**src/rtl/alu_op_sequencer_pkg.sv**
```systemverilog
// alu_op_sequencer_pkg: shared widths, opcodes, ALU selects, FSM states and decode helper
package alu_op_sequencer_pkg;
  localparam int DATA_W = 8;
  localparam int NREGS = 8;
  localparam int AW = 3;
  localparam int INSTR_W = 32;
  typedef enum logic [7:0] {
    OP_LOADI = 8'h00,
    OP_MOV   = 8'h01,
    OP_ADD   = 8'h02,
    OP_SUB   = 8'h03,
    OP_AND   = 8'h04,
    OP_OR    = 8'h05
  } opcode_e;
  typedef enum logic [2:0] {
    SEL_ADD = 3'b010,
    SEL_SUB = 3'b011,
    SEL_AND = 3'b100,
    SEL_OR  = 3'b101
  } alu_sel_e;
  typedef enum logic [1:0] {S_IDLE, S_DECODE, S_EXEC, S_WB} state_e;
  function automatic logic is_illegal(input logic [INSTR_W-1:0] ins);
    return ins[31:24] > OP_OR || |ins[23:19] || (ins[31:24] != OP_LOADI && |ins[15:11]) || |ins[7:3];
  endfunction
endpackage

```
**src/rtl/alu_op_sequencer_if.sv**
```systemverilog
// alu_op_sequencer_if: instruction handshake plus ALU operand/result bus
interface alu_op_sequencer_if;
  import alu_op_sequencer_pkg::*;
  logic instr_valid;
  logic instr_ready;
  logic [INSTR_W-1:0] instr;
  logic [DATA_W-1:0] alu_a;
  logic [DATA_W-1:0] alu_b;
  logic [2:0] alu_sel;
  logic [DATA_W-1:0] alu_result;
  logic alu_cout;
  modport master(output instr_valid, instr, alu_result, alu_cout, input instr_ready, alu_a, alu_b, alu_sel);
  modport slave(input instr_valid, instr, alu_result, alu_cout, output instr_ready, alu_a, alu_b, alu_sel);
endinterface

```
**src/rtl/alu_op_sequencer_reg_file_8x8.sv**
```systemverilog
// alu_op_sequencer_reg_file_8x8: 8x8 register file, two async reads, debug read, one sync write
module alu_op_sequencer_reg_file_8x8
  import alu_op_sequencer_pkg::*;
(
  input  logic              clk,
  input  logic              reset,
  input  logic              we,
  input  logic [AW-1:0]     waddr,
  input  logic [DATA_W-1:0] wdata,
  input  logic [AW-1:0]     ra0,
  input  logic [AW-1:0]     ra1,
  input  logic [AW-1:0]     dbg_addr,
  output logic [DATA_W-1:0] rd0,
  output logic [DATA_W-1:0] rd1,
  output logic [DATA_W-1:0] dbg_data
);
  logic [DATA_W-1:0] mem_q [NREGS];
  logic [DATA_W-1:0] mem_d [NREGS];
  always_comb begin
    mem_d = mem_q;
    if (we) mem_d[waddr] = wdata;
  end
  always_ff @(posedge clk) begin
    if (reset) mem_q <= '{default: '0};
    else mem_q <= mem_d;
  end
  assign rd0 = mem_q[ra0];
  assign rd1 = mem_q[ra1];
  assign dbg_data = mem_q[dbg_addr];
endmodule

```
**src/rtl/alu_op_sequencer.sv**
```systemverilog
// alu_op_sequencer: decodes instructions, drives the external ALU and writes results back
module alu_op_sequencer
  import alu_op_sequencer_pkg::*;
(
  input  logic              clk,
  input  logic              reset,
  alu_op_sequencer_if.slave bus,
  output logic              done,
  output logic              illegal,
  output logic              carry,
  input  logic [AW-1:0]     dbg_addr,
  output logic [DATA_W-1:0] dbg_data
);
  state_e state_q, state_d;
  logic [INSTR_W-1:0] instr_q, instr_d;
  logic [DATA_W-1:0] alu_a_q, alu_a_d, alu_b_q, alu_b_d, res_q, res_d, rf_a, rf_b, wdata;
  logic [2:0] alu_sel_q, alu_sel_d;
  logic cout_q, cout_d, carry_q, carry_d, done_q, done_d, illegal_q, illegal_d;
  logic [7:0] op;
  assign op = instr_q[31:24];
  // MOV takes the operand latched in DECODE so dest==src sees the pre-write value
  assign wdata = op == OP_LOADI ? instr_q[15:8] : op == OP_MOV ? alu_a_q : res_q;
  alu_op_sequencer_reg_file_8x8 u_rf (
    .clk      (clk),
    .reset    (reset),
    .we       (state_q == S_WB),
    .waddr    (instr_q[18:16]),
    .wdata    (wdata),
    .ra0      (instr_q[10:8]),
    .ra1      (instr_q[2:0]),
    .dbg_addr (dbg_addr),
    .rd0      (rf_a),
    .rd1      (rf_b),
    .dbg_data (dbg_data)
  );
  always_comb begin
    state_d = state_q;
    instr_d = instr_q;
    alu_a_d = alu_a_q;
    alu_b_d = alu_b_q;
    alu_sel_d = alu_sel_q;
    res_d = res_q;
    cout_d = cout_q;
    carry_d = carry_q;
    done_d = 1'b0;
    illegal_d = 1'b0;
    case (state_q)
      S_IDLE: if (bus.instr_valid) begin
        instr_d = bus.instr;
        state_d = S_DECODE;
      end
      S_DECODE: if (is_illegal(instr_q)) begin
        illegal_d = 1'b1;
        state_d = S_IDLE;
      end else begin
        alu_a_d = rf_a;
        alu_b_d = rf_b;
        alu_sel_d = op[2:0];
        state_d = S_EXEC;
      end
      S_EXEC: begin
        res_d = bus.alu_result;
        cout_d = bus.alu_cout;
        state_d = S_WB;
      end
      default: begin
        carry_d = op == OP_ADD ? cout_q : carry_q;
        done_d = 1'b1;
        state_d = S_IDLE;
      end
    endcase
  end
  always_ff @(posedge clk) begin
    if (reset) begin
      state_q <= S_IDLE;
      instr_q <= '0;
      alu_a_q <= '0;
      alu_b_q <= '0;
      alu_sel_q <= '0;
      res_q <= '0;
      cout_q <= 1'b0;
      carry_q <= 1'b0;
      done_q <= 1'b0;
      illegal_q <= 1'b0;
    end else begin
      state_q <= state_d;
      instr_q <= instr_d;
      alu_a_q <= alu_a_d;
      alu_b_q <= alu_b_d;
      alu_sel_q <= alu_sel_d;
      res_q <= res_d;
      cout_q <= cout_d;
      carry_q <= carry_d;
      done_q <= done_d;
      illegal_q <= illegal_d;
    end
  end
  assign bus.instr_ready = state_q == S_IDLE;
  assign bus.alu_a = alu_a_q;
  assign bus.alu_b = alu_b_q;
  assign bus.alu_sel = alu_sel_q;
  assign done = done_q;
  assign illegal = illegal_q;
  assign carry = carry_q;
endmodule

```
**src/flat_wrapper.sv**
```systemverilog
// flat-port wrapper written by rule: the top's interface ports become plain ports
module alu_op_sequencer_flat import alu_op_sequencer_pkg::*;
  (clk, reset, done, illegal, carry, dbg_addr, dbg_data, bus_instr_valid, bus_instr, bus_alu_result, bus_alu_cout, bus_instr_ready, bus_alu_a, bus_alu_b, bus_alu_sel);
  alu_op_sequencer_if bus_i ();
  input  logic clk;
  input  logic reset;
  output logic done;
  output logic illegal;
  output logic carry;
  input  logic [AW-1:0] dbg_addr;
  output logic [DATA_W-1:0] dbg_data;
  input wire logic [$bits(bus_i.instr_valid)-1:0] bus_instr_valid;
  input wire logic [$bits(bus_i.instr)-1:0] bus_instr;
  input wire logic [$bits(bus_i.alu_result)-1:0] bus_alu_result;
  input wire logic [$bits(bus_i.alu_cout)-1:0] bus_alu_cout;
  output wire logic [$bits(bus_i.instr_ready)-1:0] bus_instr_ready;
  output wire logic [$bits(bus_i.alu_a)-1:0] bus_alu_a;
  output wire logic [$bits(bus_i.alu_b)-1:0] bus_alu_b;
  output wire logic [$bits(bus_i.alu_sel)-1:0] bus_alu_sel;
  assign bus_i.instr_valid = bus_instr_valid;
  assign bus_i.instr = bus_instr;
  assign bus_i.alu_result = bus_alu_result;
  assign bus_i.alu_cout = bus_alu_cout;
  assign bus_instr_ready = bus_i.instr_ready;
  assign bus_alu_a = bus_i.alu_a;
  assign bus_alu_b = bus_i.alu_b;
  assign bus_alu_sel = bus_i.alu_sel;
  alu_op_sequencer u_core (.clk(clk), .reset(reset), .bus(bus_i), .done(done), .illegal(illegal), .carry(carry), .dbg_addr(dbg_addr), .dbg_data(dbg_data));
endmodule
```
**config.mk**
```make
export PLATFORM = asap7
export DESIGN_NAME = alu_op_sequencer_flat
export DESIGN_NICKNAME = d
export VERILOG_FILES = /design/src/rtl/alu_op_sequencer_pkg.sv /design/src/rtl/alu_op_sequencer_if.sv /design/src/rtl/alu_op_sequencer_reg_file_8x8.sv /design/src/rtl/alu_op_sequencer.sv /design/src/flat_wrapper.sv
export SDC_FILE = /design/constraint.sdc
export NUM_CORES = 1
export LEC_CHECK = 0
export BUFFER_PORTS_ARGS = -buffer_cell BUFx2_ASAP7_75t_R
export CAP_MARGIN = 20
export CORE_ASPECT_RATIO = 1.4
export CORE_MARGIN = 1
export CORE_UTILIZATION = 35
export CORNER = TC
export CTS_CLUSTER_DIAMETER = 40
export DETAILED_ROUTE_END_ITERATION = 8
export GPL_TIMING_DRIVEN = 0
export PLACE_DENSITY = 0.53
export SLEW_MARGIN = 40
export SYNTH_ARGS = -nofsm -noshare
export SYNTH_HDL_FRONTEND = slang
export SYNTH_SLANG_ARGS = --single-unit
```
**constraint.sdc**
```tcl
# times in ps, capacitances in fF
create_clock -name clk -period 600 [get_ports clk]
set_input_delay 180 -clock clk [delete_from_list [all_inputs] [get_ports clk]]
set_output_delay 180 -clock clk [all_outputs]
set_load 0.5 [all_outputs]
```
==> flow_summary.ini, run 1 <==
[worst_setup_path]
crit_chain = BUFx2, INVx1, BUFx2, OA211x2, OR3x1, OA21x2, BUFx2
worstPathRequired_ps = 420
cp-endpoint = dbg_data[1]
reg2reg_slack_ps = 292
cp-start-kind = input port
max_stage_delay_ps = 44
crit_slowest_cell = BUFx2
cpMostUsedCell = BUFx2
reg2reg_to = u_core.u_rf.mem_q[29]
rr_worst_depth = 5
end_kind = output port
crit_start = dbg_addr[1]
path_class = input port to output port
reg2reg_from = u_core.instr_q[29]
worstPathMaxFanout = 10
cp.arrival_ps = 408

[logic_synthesis]
ys_types = 20
synth.ff_latch_count = 129
synth_warnings = 1
synth_top_area_cell = DFFHQNx1
syn_area_um2 = 104.0
netlist.area_leader.share = 0.3616
yosysSeqAreaShare = 0.3616
postSynthAreaPerCell_um2 = 0.1208
synth_fp_nets = 908
yosys-top-cells-area = DFFHQNx1 36%, OA211x2 20%, NAND2x1 14%, AO21x1 7.5%, OA21x2 5.9%
netlist_instances = 861

[final_layout]
nFillCells = 1493
final_common_cell = OA211x2
drive_above_1_share = 0.4395
nNetsFinal = 1001
design_area_um2 = 119.6
final_cell_mix = 174 x OA211x2, 172 x NAND2x1, 131 x BUFx2
ff_latch_area_um2 = 37.62
antenna_cells = 0
area_growth_pct = 15.00
multi_input_area_um2 = 57.30

[route]
wl_um = 3062
wl_per_cell_um = 2.741
wl_m3_um = 1602
drc = 0
final_antenna_net_count = 0
routed_via_density = 7.425
vias = 8294
drtIter0Drc = 211
m4WireLength_um = 202
firstDrtPassIters = 4
wl_m2_um = 1198

[global_route]
grt_max_degree = 17
grt_pass1_vias = 7290
grt_pass1_wl_um = 4367
grt_use_total = 0.09805
overflow = 0

[sta]
rsz0062_at_grt = false
finalMaxSlewViolations = 0
max_freq_mhz = 1701
worst_slew_pin_slew_ps = 95.05
setup_viol = 0
fin_crit_sh = 0.9799
finalCriticalPeriod_ps = 588.0
max-slew-margin-rel = 0.7030
tns_ps = 0
fin_worst_skew_ps = 5.826
hold_viol = 0

[clock_network]
clkTransAtPathRegs_ps = 15
cts_root_buffer = BUFx4
cts_tree = done
cts_setup_buffers = 0
cts.path.max_buffers = 2
cts_htree_levels = 4
cts_resized = 0
clock_latency_ps = 86
cts_buffers = 17
cts_hold_buf = 0
cts.sinks = 129

[placed_design]
portBuffers = 74
postPlaceCellArea_um2 = 113.8
gp_congestion = 0.6139
hpwl_um = 2338

[floorplan]
dieArea_um2 = 371.1
initial_core_util = 0.3537
die_h_um = 22.40
io_pins = 78
die_x_um = 16.57
core_area_um2 = 294.2
rows = 75

[run]
maxCapViolCount = 0

[pwr]
p_leak_nw = 119.3
power.total_mw = 0.6483
p_per_area_nw_per_um2 = 5419
ir_drop_mv = 1.773

[hold_path]
hold_path.class = flip-flop to flip-flop

[status]
status = finished clean
## critical path, delay by kind of cell
| kind | cells | cell delay [ps] |
|---|---|---|
| simple gates | 1 | 35 |
| compound gates | 2 | 66 |
| buf+inv | 4 | 123 |
## kinds of logic (layout without fill, tap and decap cells)
family                 after synthesis  in the layout  share of synthesized area
buffers and inverters              150            256                    0.08760
and+or+nand+nor                    259            259                     0.2220
AOI/OAI and AO/OA                  323            323                     0.3288
DFF                                129            129                     0.3616
## worst min path at each step
stage,from,endpoint,depth (start not counted)
floorplan,u_core.state_q[1],u_core.done,2
global placement,u_core.bus.alu_a[5],u_core.bus.alu_a[5],2
detailed placement,u_core.bus.alu_b[5],u_core.bus.alu_b[5],2
CTS,u_core.bus.alu_b[0],u_core.bus.alu_b[0],2
global route,u_core.bus.alu_a[3],u_core.bus.alu_a[3],2
finish,u_core.bus.alu_b[0],u_core.bus.alu_b[0],2
## cell usage after synthesis (all sizes together)
master and instances:
AND2 10, AND3 3, AND4 3, AND5 3
AO21 89, BUF 71, DFFHQN 129, INV 79
NAND2 173, NAND3 1, NOR2 47, OA21 60
OA211 174, OR2 2, OR3 17
## cell type report
class | count | area share
multi-input combinational | 582 | 0.4790
buffer | 71 | 0.04729
clock buffer | 28 | 0.04607
tap | 150 | 0.03656
sequential | 129 | 0.3144
clock inverter | 4 | 0.002681
inverter | 79 | 0.02888
timing repair buffer | 74 | 0.04509
## stage by stage
stage / hold slack, ps / setup slack [ps] / utilization / std cells
floorplan: 72.51 / 54.54 / - / 861
global placement: 75.72 / 13.65 / 0.3869 / 1085
detailed placement: 75.56 / 13.92 / 0.3869 / 1085
CTS: 76.39 / 14.50 / 0.4067 / 1117
global route: 78.59 / 9.128 / 0.4067 / 1117
finish: 75.91 / 12.03 / 0.4067 / 1117
## report_power, final
group / switching (mW) / internal [mW] / total, mW
sequential: 0.00505 / 0.262 / 0.267
clock: 0.109 / 0.191 / 0.300
combinational: 0.0449 / 0.0366 / 0.0816
## state kept, by name (all words and copies together), names as in the netlist
register,flops
u_core.u_rf.mem_q,64
u_core.state_q,2
u_core.cout_q,1
u_core.illegal,1
u_core.bus.alu_sel,3
u_core.instr_q,32
u_core.carry,1
u_core.bus.alu_a,8
u_core.bus.alu_b,8
u_core.res_q,8
u_core.done,1
## per-layer routing
layer,global-route usage,up-vias,share of wire
M1,-,3163,-
M2,0.2119,4635,0.39
M3,0.2143,431,0.52
M4,0.02373,62,0.066
M5,0.02280,3,0.019
M6,0,0,0
M7,0,-,0
(Power assumes the default switching activity.)
==> run 2, diff against run 1 <==
--- a/config.mk
+++ b/config.mk
@@ -15,6 +15,7 @@
 export DETAILED_ROUTE_END_ITERATION = 8
 export GPL_TIMING_DRIVEN = 0
 export PLACE_DENSITY = 0.53
+export RECOVER_POWER = 25
 export SLEW_MARGIN = 40
 export SYNTH_ARGS = -nofsm -noshare
 export SYNTH_HDL_FRONTEND = slang
==> run 2 against run 1 <==
Critical path depth unchanged. Sequential share of layout area rose by 0.061 points. Final area is 0.19% lower. Fmax down 0.32%. Non-clock buffer count stayed put. Power down 0.13%. Register-to-register slack got worse by 8 ps. First-iteration DRC count increased by 4.3%. Via count increased by 0.69%. Critical endpoint unchanged.
==> flow_summary.ini, run 2 (synthesis gave the netlist of run 1 again) <==
[global_route]
grt_pass1_vias = 7290
overflow = 0
grt_pass1_wl_um = 4367
grt_max_degree = 17
grt_use_total = 0.09805

[clock_network]
cts_root_buffer = BUFx4
clock_latency_ps = 86
cts.sinks = 129
cts_tree = done
cts_setup_buffers = 0
cts_htree_levels = 4
cts.path.max_buffers = 2
clkTransAtPathRegs_ps = 15
cts_resized = 0
cts_buffers = 17
cts_hold_buf = 0

[worst_setup_path]
worstPathMaxFanout = 10
max_stage_delay_ps = 45
cp.arrival_ps = 410
path_class = input port to output port
crit_chain = BUFx2, INVx1, BUFx2, OA211x2, OR3x1, OA21x2, BUFx2
crit_buf_inv = 4
end_kind = output port
worstPathRequired_ps = 420
crit_slowest_cell = BUFx2
cp-start-kind = input port
path_delay_family = buffers and inverters
cpMostUsedCell = BUFx2

[route]
firstDrtPassIters = 3
wl_m3_um = 1601
routed.top_layer = M6
final_antenna_net_count = 0
wl_m2_um = 1203
routed_via_density = 7.476
vias = 8351
wl_per_cell_um = 2.744
wl_um = 3065
m4WireLength_um = 203
drc = 0
drtIter0Drc = 220

[floorplan]
dieArea_um2 = 371.1
die_h_um = 22.40
die_x_um = 16.57
core_area_um2 = 294.2
io_pins = 78
initial_core_util = 0.3537
rows = 75

[final_layout]
final_common_cell = OA211x2
antenna_cells = 0
reg.largest.list = u_core.u_rf.mem_q x64, u_core.instr_q x32
area_growth_pct = 14.77
drive_above_1_share = 0.4374
nNetsFinal = 1001
final_cell_mix = 174 x OA211x2, 173 x NAND2x1, 131 x BUFx2
finalNonFillerCells = 1117
largest_reg_flops = 64
regMostFlops = u_core.u_rf.mem_q

[pwr]
p_leak_nw = 119.2
p_per_area_nw_per_um2 = 5423
ir_drop_mv = 1.765

[placed_design]
dp.cells = 1085
gp_congestion = 0.6139
portBuffers = 74
hpwl_um = 2338

[sta]
fin_worst_skew_ps = 5.867
max_freq_mhz = 1695
hold_viol = 0
max-slew-margin-rel = 0.6293
worst_slew_pin_slew_ps = 118.6
finalCriticalPeriod_ps = 589.9
fin_crit_sh = 0.9831
setup_viol = 0
rsz0062_at_grt = false
tns_ps = 0
finalMaxSlewViolations = 0

[run]
maxCapViolCount = 0

[status]
status = finished clean

[hold_path]
hold_path.class = flip-flop to flip-flop
[run 2: changes by cell type in the layout (fill, tap and decap cells not counted)]
cell / delta
AND5x1: +1
AND5x2: -1
NAND2x1: +1
NAND2x2: -1
[run 2: area by class of cell]
| type | count | area [um2] |
|---|---|---|
| buffer | 71 | 5.657 |
| clock buffer | 28 | 5.511 |
| clock inverter | 4 | 0.3208 |
| fill | 1494 | 174.8 |
| inverter | 79 | 3.455 |
| multi-input combinational | 582 | 57.07 |
| sequential | 129 | 37.62 |
| tap | 150 | 4.374 |
| timing repair buffer | 74 | 5.395 |
[run 2: worst paths after layout]
check	startpoint	to	slack [ps]	cells after the start
max	dbg_addr[1]	dbg_data[1]	10	7
min	u_core.bus.alu_b[5]	u_core.bus.alu_b[5]	76	2
max reg2reg	u_core.instr_q[29]	u_core.u_rf.mem_q[45]	284	5
min reg2reg	u_core.bus.alu_b[5]	u_core.bus.alu_b[5]	76	2
[run 2: power by group]
group	leakage, nW	internal [mW]	total, mW	switching (mW)
Clock	8.53	0.191	0.299	0.108
Sequential	28.5	0.262	0.267	0.00493
Combinational	82.2	0.0364	0.0813	0.0448
[run 2: stage by stage]
stage          power, mW  worst slack [ps]  hold slack (ps)  cell area (um2)  utilization
5_1_grt           0.6622             9.128            78.59            119.4       0.4059
2_1_floorplan     0.3358             54.54            72.51            104.0            -
6_report          0.6475             10.13            75.97            119.4       0.4059
3_5_place_dp      0.3560             13.92            75.56            113.8       0.3869
4_1_cts           0.6502             14.50            76.39            119.6       0.4067
3_3_place_gp      0.3561             13.65            75.72            113.8       0.3869
[run 2: tightest hold or removal path, cell delays in order, from the launching register on]
cell and delay (ps):
DFFHQNx1 53, NOR2x1 14, OA21x2 23
[run 2: layer usage]
| metal | vias up | GRT usage |
|---|---|---|
| M1 | 3163 | - |
| M2 | 4685 | 0.2119 |
| M3 | 448 | 0.2143 |
| M4 | 52 | 0.02373 |
| M5 | 3 | 0.02280 |
| M6 | 0 | 0 |
| M7 | - | 0 |
==> run 3, diff against run 2 <==
--- a/config.mk
+++ b/config.mk
@@ -9,13 +9,14 @@
 export CAP_MARGIN = 20
 export CORE_ASPECT_RATIO = 1.4
 export CORE_MARGIN = 1
-export CORE_UTILIZATION = 35
+export CORE_UTILIZATION = 60
 export CORNER = TC
 export CTS_CLUSTER_DIAMETER = 40
 export DETAILED_ROUTE_END_ITERATION = 8
 export GPL_TIMING_DRIVEN = 0
-export PLACE_DENSITY = 0.53
+export PLACE_DENSITY = 0.81
 export RECOVER_POWER = 25
+export SETUP_SLACK_MARGIN = 15.0
 export SLEW_MARGIN = 40
 export SYNTH_ARGS = -nofsm -noshare
 export SYNTH_HDL_FRONTEND = slang
==> run 3 against run 2 <==
Clock power is 7.7% higher. Critical path depth unchanged. Setup slack improved by 18 ps. Hold slack got worse by 0.065 ps. Final cell count decreased by 3.2%. Global-route usage up 3.8 points. Sequential share of layout area rose by 0.12 points. Register-to-register slack better by 4 ps. Routed wire length fell by 14%. Final area is 0.39% lower. Largest cell class unchanged.
==> flow_summary.ini, run 3 (synthesis gave the netlist of run 1 again) <==
[pwr]
p_leak_nw = 120.2
p_per_area_nw_per_um2 = 5622
ir_drop_mv = 2.222
power.total_mw = 0.6686

[floorplan]
initial_core_util = 0.6106
die_h_um = 17.58
io_pins = 78
rows = 57
core_area_um2 = 170.4
dieArea_um2 = 230.8
die_x_um = 13.13

[worst_setup_path]
worstPathRequired_ps = 420
cp-start-kind = input port
crit_slowest_cell = OA211x2
crit_chain = BUFx2, INVx2, BUFx2, OA211x2, OR3x1, OA21x2, BUFx2
path_class = input port to output port
cp.arrival_ps = 392
end_kind = output port
rr_worst_depth = 5
worstPathMaxFanout = 10
cpMostUsedCell = BUFx2
max_stage_delay_ps = 44

[clock_network]
cts_hold_buf = 0
cts_root_buffer = BUFx4
cts.path.max_buffers = 2
cts.sinks = 129
clkTransAtPathRegs_ps = 15
clock_latency_ps = 85
cts_buffers = 17
cts_tree = done
cts_htree_levels = 4

[route]
routed_via_density = 7.623
drtIter0Drc = 277
vias = 8241
wl_per_cell_um = 2.433
wl_um = 2630
wl_m3_um = 1424
final_antenna_net_count = 0
firstDrtPassIters = 4
drc = 0
m4WireLength_um = 261
wl_m2_um = 859

[placed_design]
portBuffers = 74
gp_congestion = 0.5923
hpwl_um = 2037
dp.cells = 1049
postPlaceCellArea_um2 = 112.7

[global_route]
grt_max_degree = 17
grt_pass1_vias = 7391
overflow = 0
grt_pass1_wl_um = 3934
grt_use_total = 0.1365

[sta]
setup_viol = 0
fin_worst_skew_ps = 5.839
rsz0062_at_grt = false
worst_slew_pin_slew_ps = 92.65
fin_crit_sh = 0.9533
hold_viol = 0
max_freq_mhz = 1748
max-slew-margin-rel = 0.7105
finalMaxSlewViolations = 0
finalCriticalPeriod_ps = 572.0
tns_ps = 0

[run]
maxCapViolCount = 0

[final_layout]
reg.largest.list = u_core.u_rf.mem_q x64, u_core.instr_q x32
area_growth_pct = 14.32
design_area_um2 = 118.9
regMostFlops = u_core.u_rf.mem_q
finalNonFillerCells = 1081
final_cell_mix = 174 x OA211x2, 173 x NAND2x1, 129 x BUFx2, 129 x DFFHQNx1, 89 x AO21x1
final_common_cell = OA211x2
largest_reg_flops = 64
nFillCells = 907
antenna_cells = 0
nNetsFinal = 1001
drive_above_1_share = 0.4395
fin_util = 0.6981

[status]
status = finished clean

[hold_path]
hold_path_depth = 2
hold_path.class = flip-flop to flip-flop
[run 3: final cells by class]
class,instances,area [um2],area share
Buffer,71,5.657,0.04757
Clock buffer,26,5.832,0.04904
Clock inverter,6,0.5540,0.004659
Inverter,79,3.485,0.02930
Multi-Input combinational cell,582,57.07,0.4798
Sequential cell,129,37.62,0.3163
Tap cell,114,3.324,0.02795
Timing Repair Buffer,74,5.395,0.04536
[run 3: timing repair]
item,in CTS,in global routing
endpoints found under the setup margin,0,8
resized for setup,0,2
setup buffers,0,0
[run 3: metal layers]
metal,part of all wire,global-route usage
M2,0.33,0.2695
M3,0.54,0.3146
M4,0.099,0.03211
M5,0.032,0.04025
M6,0,0
M7,0,0
[run 3: worst paths after layout]
path | slack (ps) | to | from
max | 28 | dbg_data[1] | dbg_addr[1]
min | 76 | u_core.bus.alu_b[1] | u_core.bus.alu_b[1]
max reg2reg | 288 | u_core.u_rf.mem_q[49] | u_core.instr_q[30]
min reg2reg | 76 | u_core.bus.alu_b[1] | u_core.bus.alu_b[1]
[run 3: worst max-delay path, delay by kind of cell]
family | cells | cell delay (ps)
buf+inv | 4 | 107
simple gates | 1 | 35
compound gates | 2 | 65
[run 3: metrics by stage]
step	hold WS, ps	setup WS [ps]
final	75.91	28.01
after global routing	79.06	23.15
after CTS	76.17	15.06
after detailed placement	75.27	15.33
after global placement	75.69	15.91
after floorplan	72.51	54.54
[run 3: report_power, final]
group | internal (mW) | switching [mW]
Clock | 0.210 | 0.112
Sequential | 0.262 | 0.00481
Combinational | 0.0364 | 0.0437
